==> src/rtl/ps2_scan_decoder.sv <==
// rtl/ps2_scan_decoder.sv - PS/2 Set-2 prefix folding parser with event FIFO (optional Pause sequence: PS2_PAUSE_SEQ_EN)
module ps2_scan_decoder #(
    parameter int FIFO_DEPTH  = 4,
    parameter int TIMEOUT_CYC = 50000
) (
    input  logic                          clk,
    input  logic                          rst_n,
    input  logic [7:0]                    byte_i,
    input  logic                          byte_valid_i,
    input  logic                          evt_ready_i,
    output logic                          evt_valid_o,
    output logic [7:0]                    evt_code_o,
    output logic                          evt_ext_o,
    output logic                          evt_brk_o,
    output logic                          overflow_o,
    output logic [$clog2(FIFO_DEPTH):0]   level_o
);

    localparam int AW = $clog2(FIFO_DEPTH);
    localparam int TW = $clog2(TIMEOUT_CYC);
    localparam logic [TW-1:0] TMO_LAST  = TW'(TIMEOUT_CYC - 1);
    localparam logic [TW-1:0] TMO_ONE   = TW'(1);
    localparam logic [AW-1:0] PTR_ONE   = AW'(1);
    localparam logic [AW:0]   CNT_ONE   = (AW+1)'(1);
    localparam logic [AW:0]   CNT_FULL  = (AW+1)'(FIFO_DEPTH);

    typedef enum logic [2:0] {
        S_IDLE    = 3'd0,
        S_EXT     = 3'd1,
        S_BRK     = 3'd2,
        S_EXT_BRK = 3'd3
`ifdef PS2_PAUSE_SEQ_EN
        ,
        S_PAUSE   = 3'd4
`endif
    } state_t;

    state_t          state;
    state_t          state_nxt;
    logic [TW-1:0]   tmo_cnt;
    logic            byte_ok;
    logic            is_prefix;
    logic            tmo_hit;
    logic            emit;
    logic [7:0]      emit_code;
    logic            emit_ext;
    logic            emit_brk;

    logic [9:0]      mem [FIFO_DEPTH];
    logic [AW-1:0]   wr_ptr;
    logic [AW-1:0]   rd_ptr;
    logic [AW:0]     count;
    logic            full;
    logic            push;
    logic            pop;

    // 0x00/0xFF are keyboard error codes: invisible to the parser and the timeout
    assign byte_ok   = byte_valid_i && (byte_i != 8'h00) && (byte_i != 8'hFF);
    assign is_prefix = (byte_i == 8'hE0) || (byte_i == 8'hF0) || (byte_i == 8'hE1);
    assign tmo_hit   = (state != S_IDLE) && (tmo_cnt == TMO_LAST);

`ifdef PS2_PAUSE_SEQ_EN
    logic [2:0] pause_left;

    // Remaining Pause bytes to swallow after the leading 0xE1
    always_ff @(posedge clk or negedge rst_n) begin
        if (!rst_n) begin
            pause_left <= 3'd0;
        end else if (state == S_IDLE && byte_ok && byte_i == 8'hE1) begin
            pause_left <= 3'd7;
        end else if (state == S_PAUSE && byte_ok) begin
            pause_left <= pause_left - 3'd1;
        end
    end
`endif

    // Parser state register
    always_ff @(posedge clk or negedge rst_n) begin
        if (!rst_n) begin
            state <= S_IDLE;
        end else begin
            state <= state_nxt;
        end
    end

    // Parser next state; an expiring timeout overrides any byte in the same cycle
    always_comb begin
        state_nxt = state;
        if (tmo_hit) begin
            state_nxt = S_IDLE;
        end else if (byte_ok) begin
            case (state)
                S_IDLE: begin
                    if (byte_i == 8'hE0)      state_nxt = S_EXT;
                    else if (byte_i == 8'hF0) state_nxt = S_BRK;
`ifdef PS2_PAUSE_SEQ_EN
                    else if (byte_i == 8'hE1) state_nxt = S_PAUSE;
`endif
                    else                      state_nxt = S_IDLE;
                end
                S_EXT: begin
                    if (byte_i == 8'hF0)      state_nxt = S_EXT_BRK;
                    else if (byte_i == 8'hE0) state_nxt = S_EXT;
                    else                      state_nxt = S_IDLE;
                end
                S_BRK: begin
                    if (byte_i == 8'hF0)      state_nxt = S_BRK;
                    else if (byte_i == 8'hE0) state_nxt = S_EXT;
                    else                      state_nxt = S_IDLE;
                end
`ifdef PS2_PAUSE_SEQ_EN
                S_PAUSE: begin
                    if (pause_left == 3'd1)   state_nxt = S_IDLE;
                end
`endif
                default:                      state_nxt = S_IDLE;
            endcase
        end
    end

    // Parser outputs: which byte completes an event and with which flags
    always_comb begin
        emit      = 1'b0;
        emit_code = byte_i;
        emit_ext  = 1'b0;
        emit_brk  = 1'b0;
        if (!tmo_hit && byte_ok) begin
            case (state)
                S_IDLE:    emit = !is_prefix;
                S_EXT: begin
                    emit     = !is_prefix;
                    emit_ext = 1'b1;
                end
                S_BRK: begin
                    emit     = !is_prefix;
                    emit_brk = 1'b1;
                end
                S_EXT_BRK: begin
                    emit     = !is_prefix;
                    emit_ext = 1'b1;
                    emit_brk = 1'b1;
                end
`ifdef PS2_PAUSE_SEQ_EN
                S_PAUSE: begin
                    emit      = (pause_left == 3'd1);
                    emit_code = 8'h77;
                    emit_ext  = 1'b1;
                end
`endif
                default:   emit = 1'b0;
            endcase
        end
    end

    // Idle-cycle counter for abandoning half-received prefix sequences
    always_ff @(posedge clk or negedge rst_n) begin
        if (!rst_n) begin
            tmo_cnt <= '0;
        end else if (state == S_IDLE || byte_ok || tmo_hit) begin
            tmo_cnt <= '0;
        end else begin
            tmo_cnt <= tmo_cnt + TMO_ONE;
        end
    end

    assign full = (count == CNT_FULL);
    assign pop  = evt_valid_o && evt_ready_i;
    assign push = emit && (!full || pop);

    // Event storage; contents need no reset since count gates visibility
    always_ff @(posedge clk) begin
        if (push) begin
            mem[wr_ptr] <= {emit_code, emit_ext, emit_brk};
        end
    end

    // FIFO pointers, occupancy and overflow pulse
    always_ff @(posedge clk or negedge rst_n) begin
        if (!rst_n) begin
            wr_ptr     <= '0;
            rd_ptr     <= '0;
            count      <= '0;
            overflow_o <= 1'b0;
        end else begin
            if (push) wr_ptr <= wr_ptr + PTR_ONE;
            if (pop)  rd_ptr <= rd_ptr + PTR_ONE;
            if (push && !pop)      count <= count + CNT_ONE;
            else if (pop && !push) count <= count - CNT_ONE;
            overflow_o <= emit && full && !pop;
        end
    end

    assign evt_valid_o = (count != '0);
    assign level_o     = count;
    assign {evt_code_o, evt_ext_o, evt_brk_o} = evt_valid_o ? mem[rd_ptr] : 10'd0;

endmodule
==> config.mk <==
export PLATFORM = ihp-sg13g2
export DESIGN_NAME = ps2_scan_decoder
export DESIGN_NICKNAME = d
export VERILOG_FILES = /design/src/rtl/ps2_scan_decoder.sv
export SDC_FILE = /design/constraint.sdc
export NUM_CORES = 1
export LEC_CHECK = 0
export BUFFER_PORTS_ARGS = -buffer_cell sg13g2_buf_2
export CORE_MARGIN = 22
export CORE_UTILIZATION = 51
export CTS_CLUSTER_SIZE = 6
export DETAILED_ROUTE_END_ITERATION = 12
export HOLD_SLACK_MARGIN = 0.1
export MAX_ROUTING_LAYER = Metal4
export PLACE_DENSITY = 0.72
export RECOVER_POWER = 50
export SYNTH_ARGS = -nofsm -noshare
export SYNTH_HDL_FRONTEND = slang
export SYNTH_SLANG_ARGS = --single-unit
==> constraint.sdc <==
create_clock -name clk -period 4.45 [get_ports clk]
set_input_delay 0.6675 -clock clk [delete_from_list [all_inputs] [get_ports clk]]
set_output_delay 0.6675 -clock clk [all_outputs]
set_load 0.01 [all_outputs]
======== Word level (Yosys, flattened, before mapping) ========
Memories as Yosys holds them, arrays and structs flattened.
Cells that the tools add are included.
operators by class
  reductions and logical operators ........ 29
  eq/ne operators ......................... 9
  multiplexer cells ....................... 20
  add/subtract/negate cells ............... 5
operator list
  cell                     count
  $eq A8 B8 Y1 const B     3
  $add A16 B1 Y16 const B  1
  $eq A16 B16 Y1 const B   1
  $mux W16                 1
  $mux W3                  4
  $logic_and A1 B1 Y1      10
  $mux W10                 1
  $mux W1                  9
  $pmux W3 S3              1
  $mux W2                  4
  $ne A8 B8 Y1 const B     1
  $reduce_bool A8 Y1       1
  $eq A3 B2 Y1 const B     2
  $reduce_bool A3 Y1       2
  $logic_not A1 Y1         5
  $logic_or A1 B1 Y1       5
  $add A2 B1 Y2 const B    2
  $reduce_bool A2 Y1       2
  $reduce_or A2 Y1         2
  $reduce_or A4 Y1         1
  $add A3 B1 Y3 const B    1
  $eq A3 B1 Y1 const B     1
  $eq A3 B3 Y1 const B     1
  $logic_not A3 Y1         1
  $sub A3 B1 Y3 const B    1
storage, ports and cells
  RAM bits ................................ 40
  memories kept ........................... 1
  bits in registers ....................... 27
  word-level logic and storage cells ...... 70
  output and inout port bits .............. 15
  input port bits ......................... 12
memories
  memory  words  bits a word  rd ports  clocked after Yosys merged registers in  write ports  RTL line  RTL
  mem     4      10           1         0                                        1            49        logic [9:0] mem [FIFO_DEPTH];

======== Depth between registers and ports, before layout ========
Gate-level depths: netlist of run 1.
  depth in word-level cells ............... 11
  depth in mapped cells ................... 9
  mapped depth without buffers ............ 6

======== Worst setup path after synthesis of run 1 ========
No wires, ideal clock.
  path type ............................... input to register
  from .................................... in byte_i[4]
  to ...................................... mem mem[1][1]
  library setup time ...................... 122 ps
  cell stages on the path ................. 9
  data arrival time ....................... 1,732 ps
  required time ........................... 4,328 ps
  path buffers ............................ 3
  path slack .............................. 2,597 ps
  cell sequence ........................... buf_8 > and4_1 > a22oi_1 > or2_2 > buf_8 > nand3_1 > nor3_2 > buf_8 > mux2_1
on the way
  longest elaborated chain between the ends .. 9
  elaborated cells between the ends (all ways) .. 17
  classes of those cells .................. eq/ne (4); mux (5); reduce/logical (8)
ends and longest elaborated chain
  item                             RTL line  RTL
  from (decl)                      8         input logic [7:0] byte_i,
  $eq A8 B8 Y1                     59        assign is_prefix = (byte_i == 8'hE0) || (byte_i == 8'hF0) || (byte_i == 8'hE1);
  $logic_or A1 B1 Y1 (2 in a row)  59
  $logic_not A1 Y1                 n/a
  $mux W1                          n/a
  $mux W1                          127       if (!tmo_hit && byte_ok) begin
  $logic_and A1 B1 Y1              168       assign push = emit && (!full || pop);
  $mux W1                          172       if (push) begin
  $mux W1 (not written as such)    173       mem[wr_ptr] <= {emit_code, emit_ext, emit_brk};
  to (decl)                        49
Several ways; a longest one is shown, not always the timed one.

======== Worst setup path after layout of run 1 ========
  from .................................... reg rd_ptr[0]
  to ...................................... out evt_code_o[2]
on the way
  longest elaborated chain between the ends .. 2
ends and longest elaborated chain
  item                    RTL line  RTL
  from (decl)             51        logic [AW-1:0] rd_ptr;
  from (signal assigned)  186       if (pop) rd_ptr <= rd_ptr + PTR_ONE;
  $mem_v2 Z4 W10          n/a
  $mux W10                195       assign {evt_code_o, evt_ext_o, evt_brk_o} = evt_valid_o ? mem[rd_ptr] : 10'd0;
  to (decl)               12        output logic [7:0] evt_code_o,
No other way between the ends.

==> flow_metrics.py, run 1 <==
metrics = {
    "floorplan": {
        "dieArea_mm2": 0.02316,
        "die_h_um": 152.2,
        "start_util_pct": 52.22,
        "pin_count": 27,
        "tap_cells": 0,
        "core_area_mm2": 0.01143,
        "num_rows": 28,
        "die_x_um": 152.2,
    },
    "critical_path": {
        "critPathSlowestCell": "buf_1",
        "startpoint_type": "register",
        "ff2ff_setup_slack_ns": 2.65,
        "worstPathRequired_ns": 3.78,
        "worstSetupPathType": "reg2out",
        "worst_setup_path_end_kind": "output port",
        "worstReg2RegStart": "level_o[1]",
        "reg2reg_to": "mem[3][7]",
        "worstPathCellList": "buf_1, mux4_1, nor2b_1, buf_2",
        "max_stage_delay_ns": 0.37,
        "crit_path_start": "rd_ptr[0]",
        "arrival_ns": 1.53,
        "worstPathMaxFanout": 8,
        "reg2reg_depth": 8,
    },
    "clocking": {
        "clkTransAtPathRegs_ns": 0.03,
        "post_cts_resized": 0,
        "cts_tree": "built",
        "clk_latency_ns": 0.33,
        "htree_levels": 4,
        "cts_hold_buf": 0,
        "clock_tree.buffer_depth": 2,
        "clockRootBuffer": "buf_4",
        "cts_setup_buffers": 0,
        "cts-buffers-inserted": 17,
        "cts_num_sinks": 66,
    },
    "timing": {
        "finalHoldViolCount": 0,
        "rsz0062_at_grt": "false",
        "worstMarginPinSlew_ns": 0.4507,
        "finClkSkew_ns": 0.004537,
        "final.min_clock_period_ns": 2.195,
        "max_freq_ghz": 0.4555,
        "setup_violations": 0,
        "post-route-period-util_pct": 49.33,
        "fin_tns_setup_ns": 0,
        "relSlewSlack_pct": 82.02,
        "drv_fanout": 1,
        "drv_slew": 0,
    },
    "grt": {
        "overflow": 0,
        "grt_first_pass_wirelength_um": 14720,
        "antenna_found_initial": 0,
        "grt_pass1_vias": 2338,
        "grt_max_degree": 17,
        "groute.usage.overall_pct": 7.966,
    },
    "cells_and_area": {
        "area_growth_pct": 15.17,
        "drive_above_1_share_pct": 11.76,
        "regArea_mm2": 0.003233,
        "num-nets-final": 374,
        "multiInputGateArea_mm2": 0.002495,
        "antennaDiodeCount": 0,
        "nFillCells": 597,
    },
    "routing": {
        "routed_wl_um": 8982,
        "vias": 2123,
        "wl_per_cell_um": 24.02,
        "routed_via_density": 5.676,
        "first_iter_violations": 91,
        "detail-route-antenna-nets": 0,
        "first_pass_iters": 4,
        "drc_errors": 0,
    },
    "yosys": {
        "netlist_area_mm2": 0.005969,
        "synth_flop_cell": "dfrbpq_1",
        "ys_types": 35,
        "ys_ff_latch": 66,
        "yosysWarningCount": 1,
        "netlist_instances": 276,
        "synth-seq-area-share_pct": 54.17,
        "postSynthAreaPerCell_um2": 21.63,
    },
    "pwr": {
        "vdd_drop_max_mv": 2.092,
        "leakage_nw": 317.8,
        "powerDensity_mw_per_mm2": 301.5,
        "finalPower_mw": 2.073,
    },
    "placement": {
        "port_buffers": 26,
        "place_congestion": 0.6147,
        "hpwl_um": 6772,
    },
    "hold_path": {
        "hold_path.class": "reg2reg",
        "hold_end": "tmo_cnt[0]",
        "min_from": "tmo_cnt[0]",
        "holdPathStages": 1,
    },
    "outcome": {
        "failed_checks": "max-fanout violations",
        "status": "finished, violations left",
    },
    "run": {
        "timing.max_cap.violations": 0,
    },
}
-- layout by cell type, fill, tap and decap left out, drive strengths merged --
master  count
tiehi      40
inv        24
nand3       9
or4         1
a221oi      1
a21o        2
nor3        6
buf        58
and4        3
and3        2
nand2      13
nand3b      1
o21ai       6
mux2       40
nor4        8
xor2       10
or2         1
dfrbpq     66
mux4       10
nand4       5
a21oi       6
and2        7
xnor2       9
a22oi       3
nor2       29
nor2b      11
nand2b      3
-- cells in the mapped netlist (2+ instances only) --
cell / number / area [µm²]
a21o_1: 2 / 25.40
a21oi_1: 5 / 45.36
a22oi_1: 3 / 32.55
and2_1: 7 / 63.50
and4_1: 3 / 43.55
buf_1: 5 / 36.29
buf_2: 3 / 27.22
buf_8: 4 / 94.35
dfrbpq_1: 66 / 3233
inv_1: 10 / 54.43
mux2_1: 39 / 707.6
mux4_1: 10 / 381.0
nand2_1: 13 / 94.35
nand2b_1: 3 / 27.22
nand3_1: 9 / 81.65
nand4_1: 5 / 54.43
nor2_1: 29 / 210.5
nor2b_1: 11 / 99.79
nor3_1: 5 / 45.36
nor4_1: 4 / 43.55
nor4_2: 4 / 87.09
o21ai_1: 6 / 54.43
xnor2_1: 9 / 130.6
xor2_1: 10 / 145.2
-- logic make-up after synthesis --
group                     Yosys count  synth area share (%)
buffers and inverters              23                 3.799
AOI/OAI and AO/OA                  18                 3.129
DFF                                66                 54.17
muxes                              50                 18.57
other                               1                0.1216
and+or+nand+nor                    99                 15.59
xor gates and xnor gates           19                 4.620
-- final cells by class --
cell class / count / share of cell area [%]
clock buffers: 17 / 5.701
clock inverters: 14 / 1.108
inverters: 10 / 0.7918
multi-input cells: 186 / 36.29
flip-flops and latches: 66 / 47.03
tie cells: 40 / 4.223
repair buffers: 41 / 4.856
-- sequential cells by signal (all words and copies together), names as in the netlist --
register / count
wr_ptr: 2
overflow_o: 1
mem: 40
level_o: 3
rd_ptr: 2
state: 2
tmo_cnt: 16
-- critical path: cells and delay by family (launching register included) --
family,cells,cell delay (ns)
multiplexers,1,0.32
flip-flops,1,0.31
buffers and inverters,2,0.48
AND/OR/NAND/NOR,1,0.09
-- layer usage --
metal	track usage, %	share of wire [%]	routed length, µm	vias up
Metal2	13.96	54	4827	915
Metal1	-	-	-	1180
Metal3	9.452	45	4066	28
Metal4	0	0.97	87	0
Metal5	-	0	0	-
-- power by group --
group          switching [mW]  total, mW  internal (mW)
Clock                   0.166      0.446          0.280
Combinational           0.187      0.499          0.312
Sequential             0.0814       1.13           1.05
Total                   0.435       2.07           1.64
-- stage by stage --
stage | setup slack (ns) | instances | hold WS, ns | area, µm² | utilization (%)
after floorplan | 2.597 | 315 | 0.2680 | 6252 | -
after global placement | 2.009 | 343 | 0.2830 | 6425 | 56.21
after detailed placement | 1.987 | 343 | 0.2873 | 6425 | 56.21
after CTS | 2.224 | 374 | 0.2976 | 6893 | 60.30
after global routing | 2.139 | 374 | 0.3267 | 6875 | 60.14
final | 2.255 | 374 | 0.2933 | 6875 | 60.14
-- worst max path at each step --
stage / to / slack [ns] / cells after the start
after floorplan: mem[1][1] / 2.60 / 9
after global placement: mem[3][7] / 2.01 / 8
after detailed placement: mem[3][7] / 1.99 / 8
after CTS: evt_code_o[2] / 2.22 / 4
after global routing: evt_code_o[2] / 2.14 / 4
final: evt_code_o[2] / 2.25 / 4
(Power assumes the default switching activity.)
==> inputs of run 2 (changes only) <==
- clock period: 4.45 -> 2.1 ns (I/O delays scaled with it)
==> run 2 against run 1 <==
- setup slack got worse by 1.9 ns
- the flow still finishes with violations (max-fanout violations)
- core utilization did not move
- critical path type is now reg2reg
- largest power group unchanged
- critical path depth grew 3
- non-clock buffer count rose by 4
- count of clock-buffer cells in the layout is the same
- routed wire length grew 3.6%
- clock power up 120%
- sequential share of layout area unchanged
==> flow_metrics.py, run 2 (same netlist as run 1, synthesis figures left out) <==
metrics = {
    "routing": {
        "drc_errors": 0,
        "vias": 2174,
        "first_iter_violations": 85,
        "routed_wl_um": 9309,
        "routed_via_density": 5.751,
        "first_pass_iters": 4,
        "detail-route-antenna-nets": 0,
        "wl_per_cell_um": 24.63,
    },
    "critical_path": {
        "worstPathRequired_ns": 2.31,
        "crit_end": "mem[3][5]",
        "startpoint_type": "register",
        "ff2ff_setup_slack_ns": 0.40,
        "worstPathMaxFanout": 6,
        "crit_path_start": "tmo_cnt[7]",
        "reg2reg_to": "mem[3][5]",
        "worst_setup_path_end_kind": "register",
        "worstReg2RegStart": "tmo_cnt[7]",
        "path_depth": 7,
        "worstSetupPathType": "reg2reg",
        "worstPathCellList": "nor4_1, nand4_1, nor4_1, nor4_1, nand3_1, buf_1, mux2_1",
        "reg2reg_depth": 7,
        "critical_path.most_common_cell": "nor4_1",
        "cp.buffers_inverters": 1,
        "critPathSlowestCell": "nor4_1",
        "arrival_ns": 1.91,
        "max_stage_delay_ns": 0.34,
        "cp_top_family": "simple AND/OR/NAND/NOR gates",
    },
    "grt": {
        "grt_first_pass_wirelength_um": 15200,
        "antenna_found_initial": 0,
        "grt_pass1_vias": 2442,
        "groute.usage.overall_pct": 8.096,
        "grt_max_degree": 17,
        "overflow": 0,
    },
    "floorplan": {
        "num_rows": 28,
        "pin_count": 27,
        "die_h_um": 152.2,
        "core_area_mm2": 0.01143,
        "tap_cells": 0,
        "dieArea_mm2": 0.02316,
        "start_util_pct": 52.22,
        "die_x_um": 152.2,
    },
    "pwr": {
        "vdd_drop_max_mv": 8.508,
        "powerDensity_mw_per_mm2": 641.9,
        "leakage_nw": 320.4,
    },
    "clocking": {
        "clockRootBuffer": "buf_4",
        "cts_hold_buf": 0,
        "cts_setup_buffers": 0,
        "clk_latency_ns": 0.33,
        "cts_num_sinks": 66,
        "cts_tree": "built",
        "post_cts_resized": 0,
        "cts-buffers-inserted": 17,
        "htree_levels": 4,
        "clkTransAtPathRegs_ns": 0.03,
        "clock_tree.buffer_depth": 2,
    },
    "timing": {
        "finalHoldViolCount": 0,
        "final.min_clock_period_ns": 1.697,
        "max_freq_ghz": 0.5893,
        "post-route-period-util_pct": 80.81,
        "worstMarginPinSlew_ns": 0.4089,
        "hold_slack_ns": 0.2244,
        "finClkSkew_ns": 0.003584,
        "rsz0062_at_grt": "false",
        "setup_violations": 0,
        "drv_slew": 0,
        "drv_fanout": 1,
        "fin_ws_ns": 0.4031,
        "relSlewSlack_pct": 83.69,
        "fin_tns_setup_ns": 0,
    },
    "placement": {
        "dpl_worst_slack_ns": 0.3360,
        "port_buffers": 26,
        "place_congestion": 0.6108,
        "hpwl_um": 6943,
    },
    "outcome": {
        "failed_checks": "max-fanout violations",
        "status": "finished, violations left",
    },
    "cells_and_area": {
        "drive_above_1_share_pct": 11.38,
        "post-route-util_pct": 60.14,
        "area_growth_pct": 15.17,
        "final_cell_mix": "dfrbpq_1 (66), tiehi (40), mux2_1 (39)",
        "largest_reg_flops": 40,
        "final_common_cell": "dfrbpq_1",
        "antennaDiodeCount": 0,
        "largest_register": "mem",
        "num-nets-final": 378,
        "nFillCells": 600,
    },
    "run": {
        "timing.max_cap.violations": 0,
    },
    "hold_path": {
        "holdPathStages": 2,
        "hold_path.class": "in2reg",
    },
}
run 2: changes by cell type in the layout (fill, tap and decap cells not counted), sizes merged:
cell / before / now
buf: 58 / 62
run 2: layout make-up:
class                           instances  area [µm²]  share of cell area [%]
Timing Repair Buffer                   45       366.5                   5.331
Clock inverter                         14       76.20                   1.108
Multi-Input combinational cell        186        2462                   35.81
Clock buffer                           17       391.9                   5.701
Sequential cell                        66        3233                   47.03
Inverter                               10       54.43                  0.7918
Tie cell                               40       290.3                   4.223
run 2: layer usage:
metal	vias to the layer above	global-route usage [%]	wire [µm]
Metal5	-	-	0
Metal4	0	0	36
Metal3	14	9.452	4220
Metal2	973	14.40	5051
Metal1	1187	-	-
run 2: stage by stage:
stage	cell area [µm²]	cells	power (mW)
CTS	6924	378	4.464
detailed placement	6456	347	3.497
finish	6875	378	4.413
global route	6875	378	4.606
global placement	6456	347	3.482
floorplan	6252	315	3.175
run 2: worst min path at each step:
stage	start	endpoint
after global routing	byte_i[4]	mem[1][6]
after global placement	tmo_cnt[0]	tmo_cnt[0]
after CTS	byte_i[4]	mem[3][6]
after floorplan	tmo_cnt[0]	tmo_cnt[0]
final	byte_i[4]	mem[3][6]
after detailed placement	tmo_cnt[0]	tmo_cnt[0]
run 2: where the power goes:
part,switching (mW),internal (mW)
clock network,0.369,0.593
logic,0.399,0.663
registers,0.173,2.22
run 2: worst reg2reg max path, stage by stage (launching register included):
cell and delay (ns):
dfrbpq_1 0.20, nor4_1 0.16, nand4_1 0.19, nor4_1 0.34
nor4_1 0.19, nand3_1 0.09, buf_1 0.19, mux2_1 0.21
==> inputs of run 3 (changes only) <==
- clock period: 2.1 -> 1.7 ns (I/O delays scaled with it)
==> run 3 against run 2 <==
- the flow still finishes with violations (max-fanout violations)
- setup slack got worse by 0.24 ns
- design area is 1.7% higher
- clock skew is essentially flat
- fmax is 11% higher
- sequential share of layout area is 0.81 points lower
- die area stayed put
- critical endpoint is now mem[2][6]
==> flow_metrics.py, run 3 (same netlist as run 1, synthesis figures left out) <==
metrics = {
    "clocking": {
        "clkTransAtPathRegs_ns": 0.03,
        "cts-buffers-inserted": 17,
        "clockRootBuffer": "buf_4",
        "htree_levels": 4,
        "cts_num_sinks": 66,
        "cts_tree": "built",
        "cts_setup_buffers": 0,
        "clk_latency_ns": 0.33,
        "clock_tree.buffer_depth": 2,
    },
    "cells_and_area": {
        "num-nets-final": 386,
        "nFillCells": 591,
        "area_growth_pct": 17.17,
        "drive_above_1_share_pct": 12.18,
        "largest_register": "mem",
        "final_common_cell": "dfrbpq_1",
        "final_cell_mix": "dfrbpq_1 (66), tiehi (40), mux2_1 (39)",
        "final_area_mm2": 0.006995,
        "antennaDiodeCount": 0,
        "largest_reg_flops": 40,
    },
    "placement": {
        "placed_area_mm2": 0.006525,
        "place_congestion": 0.6123,
        "port_buffers": 26,
        "hpwl_um": 7157,
        "dpl_worst_slack_ns": 0.01019,
    },
    "grt": {
        "grt_first_pass_wirelength_um": 15470,
        "overflow": 0,
        "grt_pass1_vias": 2395,
        "groute.usage.overall_pct": 8.310,
        "antenna_found_initial": 0,
        "grt_max_degree": 17,
    },
    "floorplan": {
        "tap_cells": 0,
        "core_area_mm2": 0.01143,
        "num_rows": 28,
        "dieArea_mm2": 0.02316,
        "die_x_um": 152.2,
        "start_util_pct": 52.22,
        "pin_count": 27,
        "die_h_um": 152.2,
    },
    "run": {
        "timing.max_cap.violations": 0,
    },
    "pwr": {
        "finalPower_mw": 5.473,
        "powerDensity_mw_per_mm2": 782.5,
        "leakage_nw": 313.8,
        "vdd_drop_max_mv": 11.04,
    },
    "timing": {
        "relSlewSlack_pct": 85.92,
        "worstMarginPinSlew_ns": 0.3531,
        "setup_violations": 0,
        "drv_fanout": 1,
        "final.min_clock_period_ns": 1.535,
        "max_freq_ghz": 0.6514,
        "finClkSkew_ns": 0.003374,
        "drv_slew": 0,
        "finalHoldViolCount": 0,
        "fin_ws_ns": 0.1650,
        "fin_tns_setup_ns": 0,
        "rsz0062_at_grt": "false",
        "post-route-period-util_pct": 90.30,
    },
    "critical_path": {
        "startpoint_type": "register",
        "worstPathMaxFanout": 5,
        "worstPathCellList": "nor4_2, nand4_1, nor4_2, nor4_1, buf_1, nand3b_1, buf_1, mux2_1",
        "max_stage_delay_ns": 0.22,
        "worstPathRequired_ns": 1.91,
        "critPathSlowestCell": "nand4_1",
        "arrival_ns": 1.75,
        "worstSetupPathType": "reg2reg",
        "ff2ff_setup_slack_ns": 0.16,
        "worst_setup_path_end_kind": "register",
    },
    "routing": {
        "first_iter_violations": 127,
        "first_pass_iters": 4,
        "topRoutingLayerUsed": "Metal4",
        "metal2_length_um": 5201,
        "routed_wl_um": 9582,
        "detail-route-antenna-nets": 0,
        "route.metal4.wl_um": 94,
        "vias": 2236,
        "drc_errors": 0,
        "route.metal3.wl_um": 4287,
        "wl_per_cell_um": 24.82,
        "routed_via_density": 5.793,
    },
    "hold_path": {
        "hold_path.class": "in2reg",
    },
    "outcome": {
        "status": "finished, violations left",
        "failed_checks": "max-fanout violations",
    },
}
[run 3: what timing repair did]
action                                  4_1_cts  5_1_grt
gates resized for setup                       0        1
hold endpoints to repair                      0        2
hold buffers                                  0        1
endpoints found under the setup margin        0        8
[run 3: stage by stage]
step	hold slack [ns]	util (%)	std cells
finish	0.1606	61.19	386
detailed placement	0.2897	57.08	354
floorplan	0.2680	-	315
global placement	0.2851	57.08	354
global route	0.1394	61.19	386
CTS	0.1095	61.17	385
[run 3: area by class of cell]
cell class | count | area (µm²) | area share [%]
Multi-Input combinational cell | 186 | 2502 | 35.77
Clock buffer | 17 | 391.9 | 5.603
Timing Repair Buffer | 53 | 446.3 | 6.381
Inverter | 10 | 54.43 | 0.7782
Sequential cell | 66 | 3233 | 46.23
Clock inverter | 14 | 76.20 | 1.089
Tie cell | 40 | 290.3 | 4.150
[run 3: path summary, 6_finish.rpt]
kind                       depth (start not counted)    endpoint        from
setup / recovery                                   8   mem[2][6]  tmo_cnt[7]
hold reg to reg                                    1  tmo_cnt[0]  tmo_cnt[0]
max in group asynchronous                          4   wr_ptr[0]       rst_n
setup reg to reg                                   8   mem[2][6]  tmo_cnt[7]
hold / removal                                     2   mem[3][7]   byte_i[5]
min in group asynchronous                          2  tmo_cnt[3]       rst_n
[run 3: critical path, delay by kind of cell, from the launching register on]
kind / cells / cell delay [ns]
DFF: 1 / 0.20
buffers and inverters: 2 / 0.28
muxes: 1 / 0.20
and+or+nand+nor: 5 / 0.72
[run 3: power by group]
| group | internal [mW] | switching, mW | total (mW) |
|---|---|---|---|
| combinational | 0.831 | 0.487 | 1.32 |
| sequential | 2.74 | 0.233 | 2.97 |
| clock | 0.733 | 0.452 | 1.19 |
| total | 4.30 | 1.17 | 5.47 |
[run 3: per-layer routing]
metal,GRT usage (%),vias to the layer above
Metal1,-,1200
Metal2,15.22,1009
Metal3,9.363,27
Metal4,0,0
Metal5,-,-
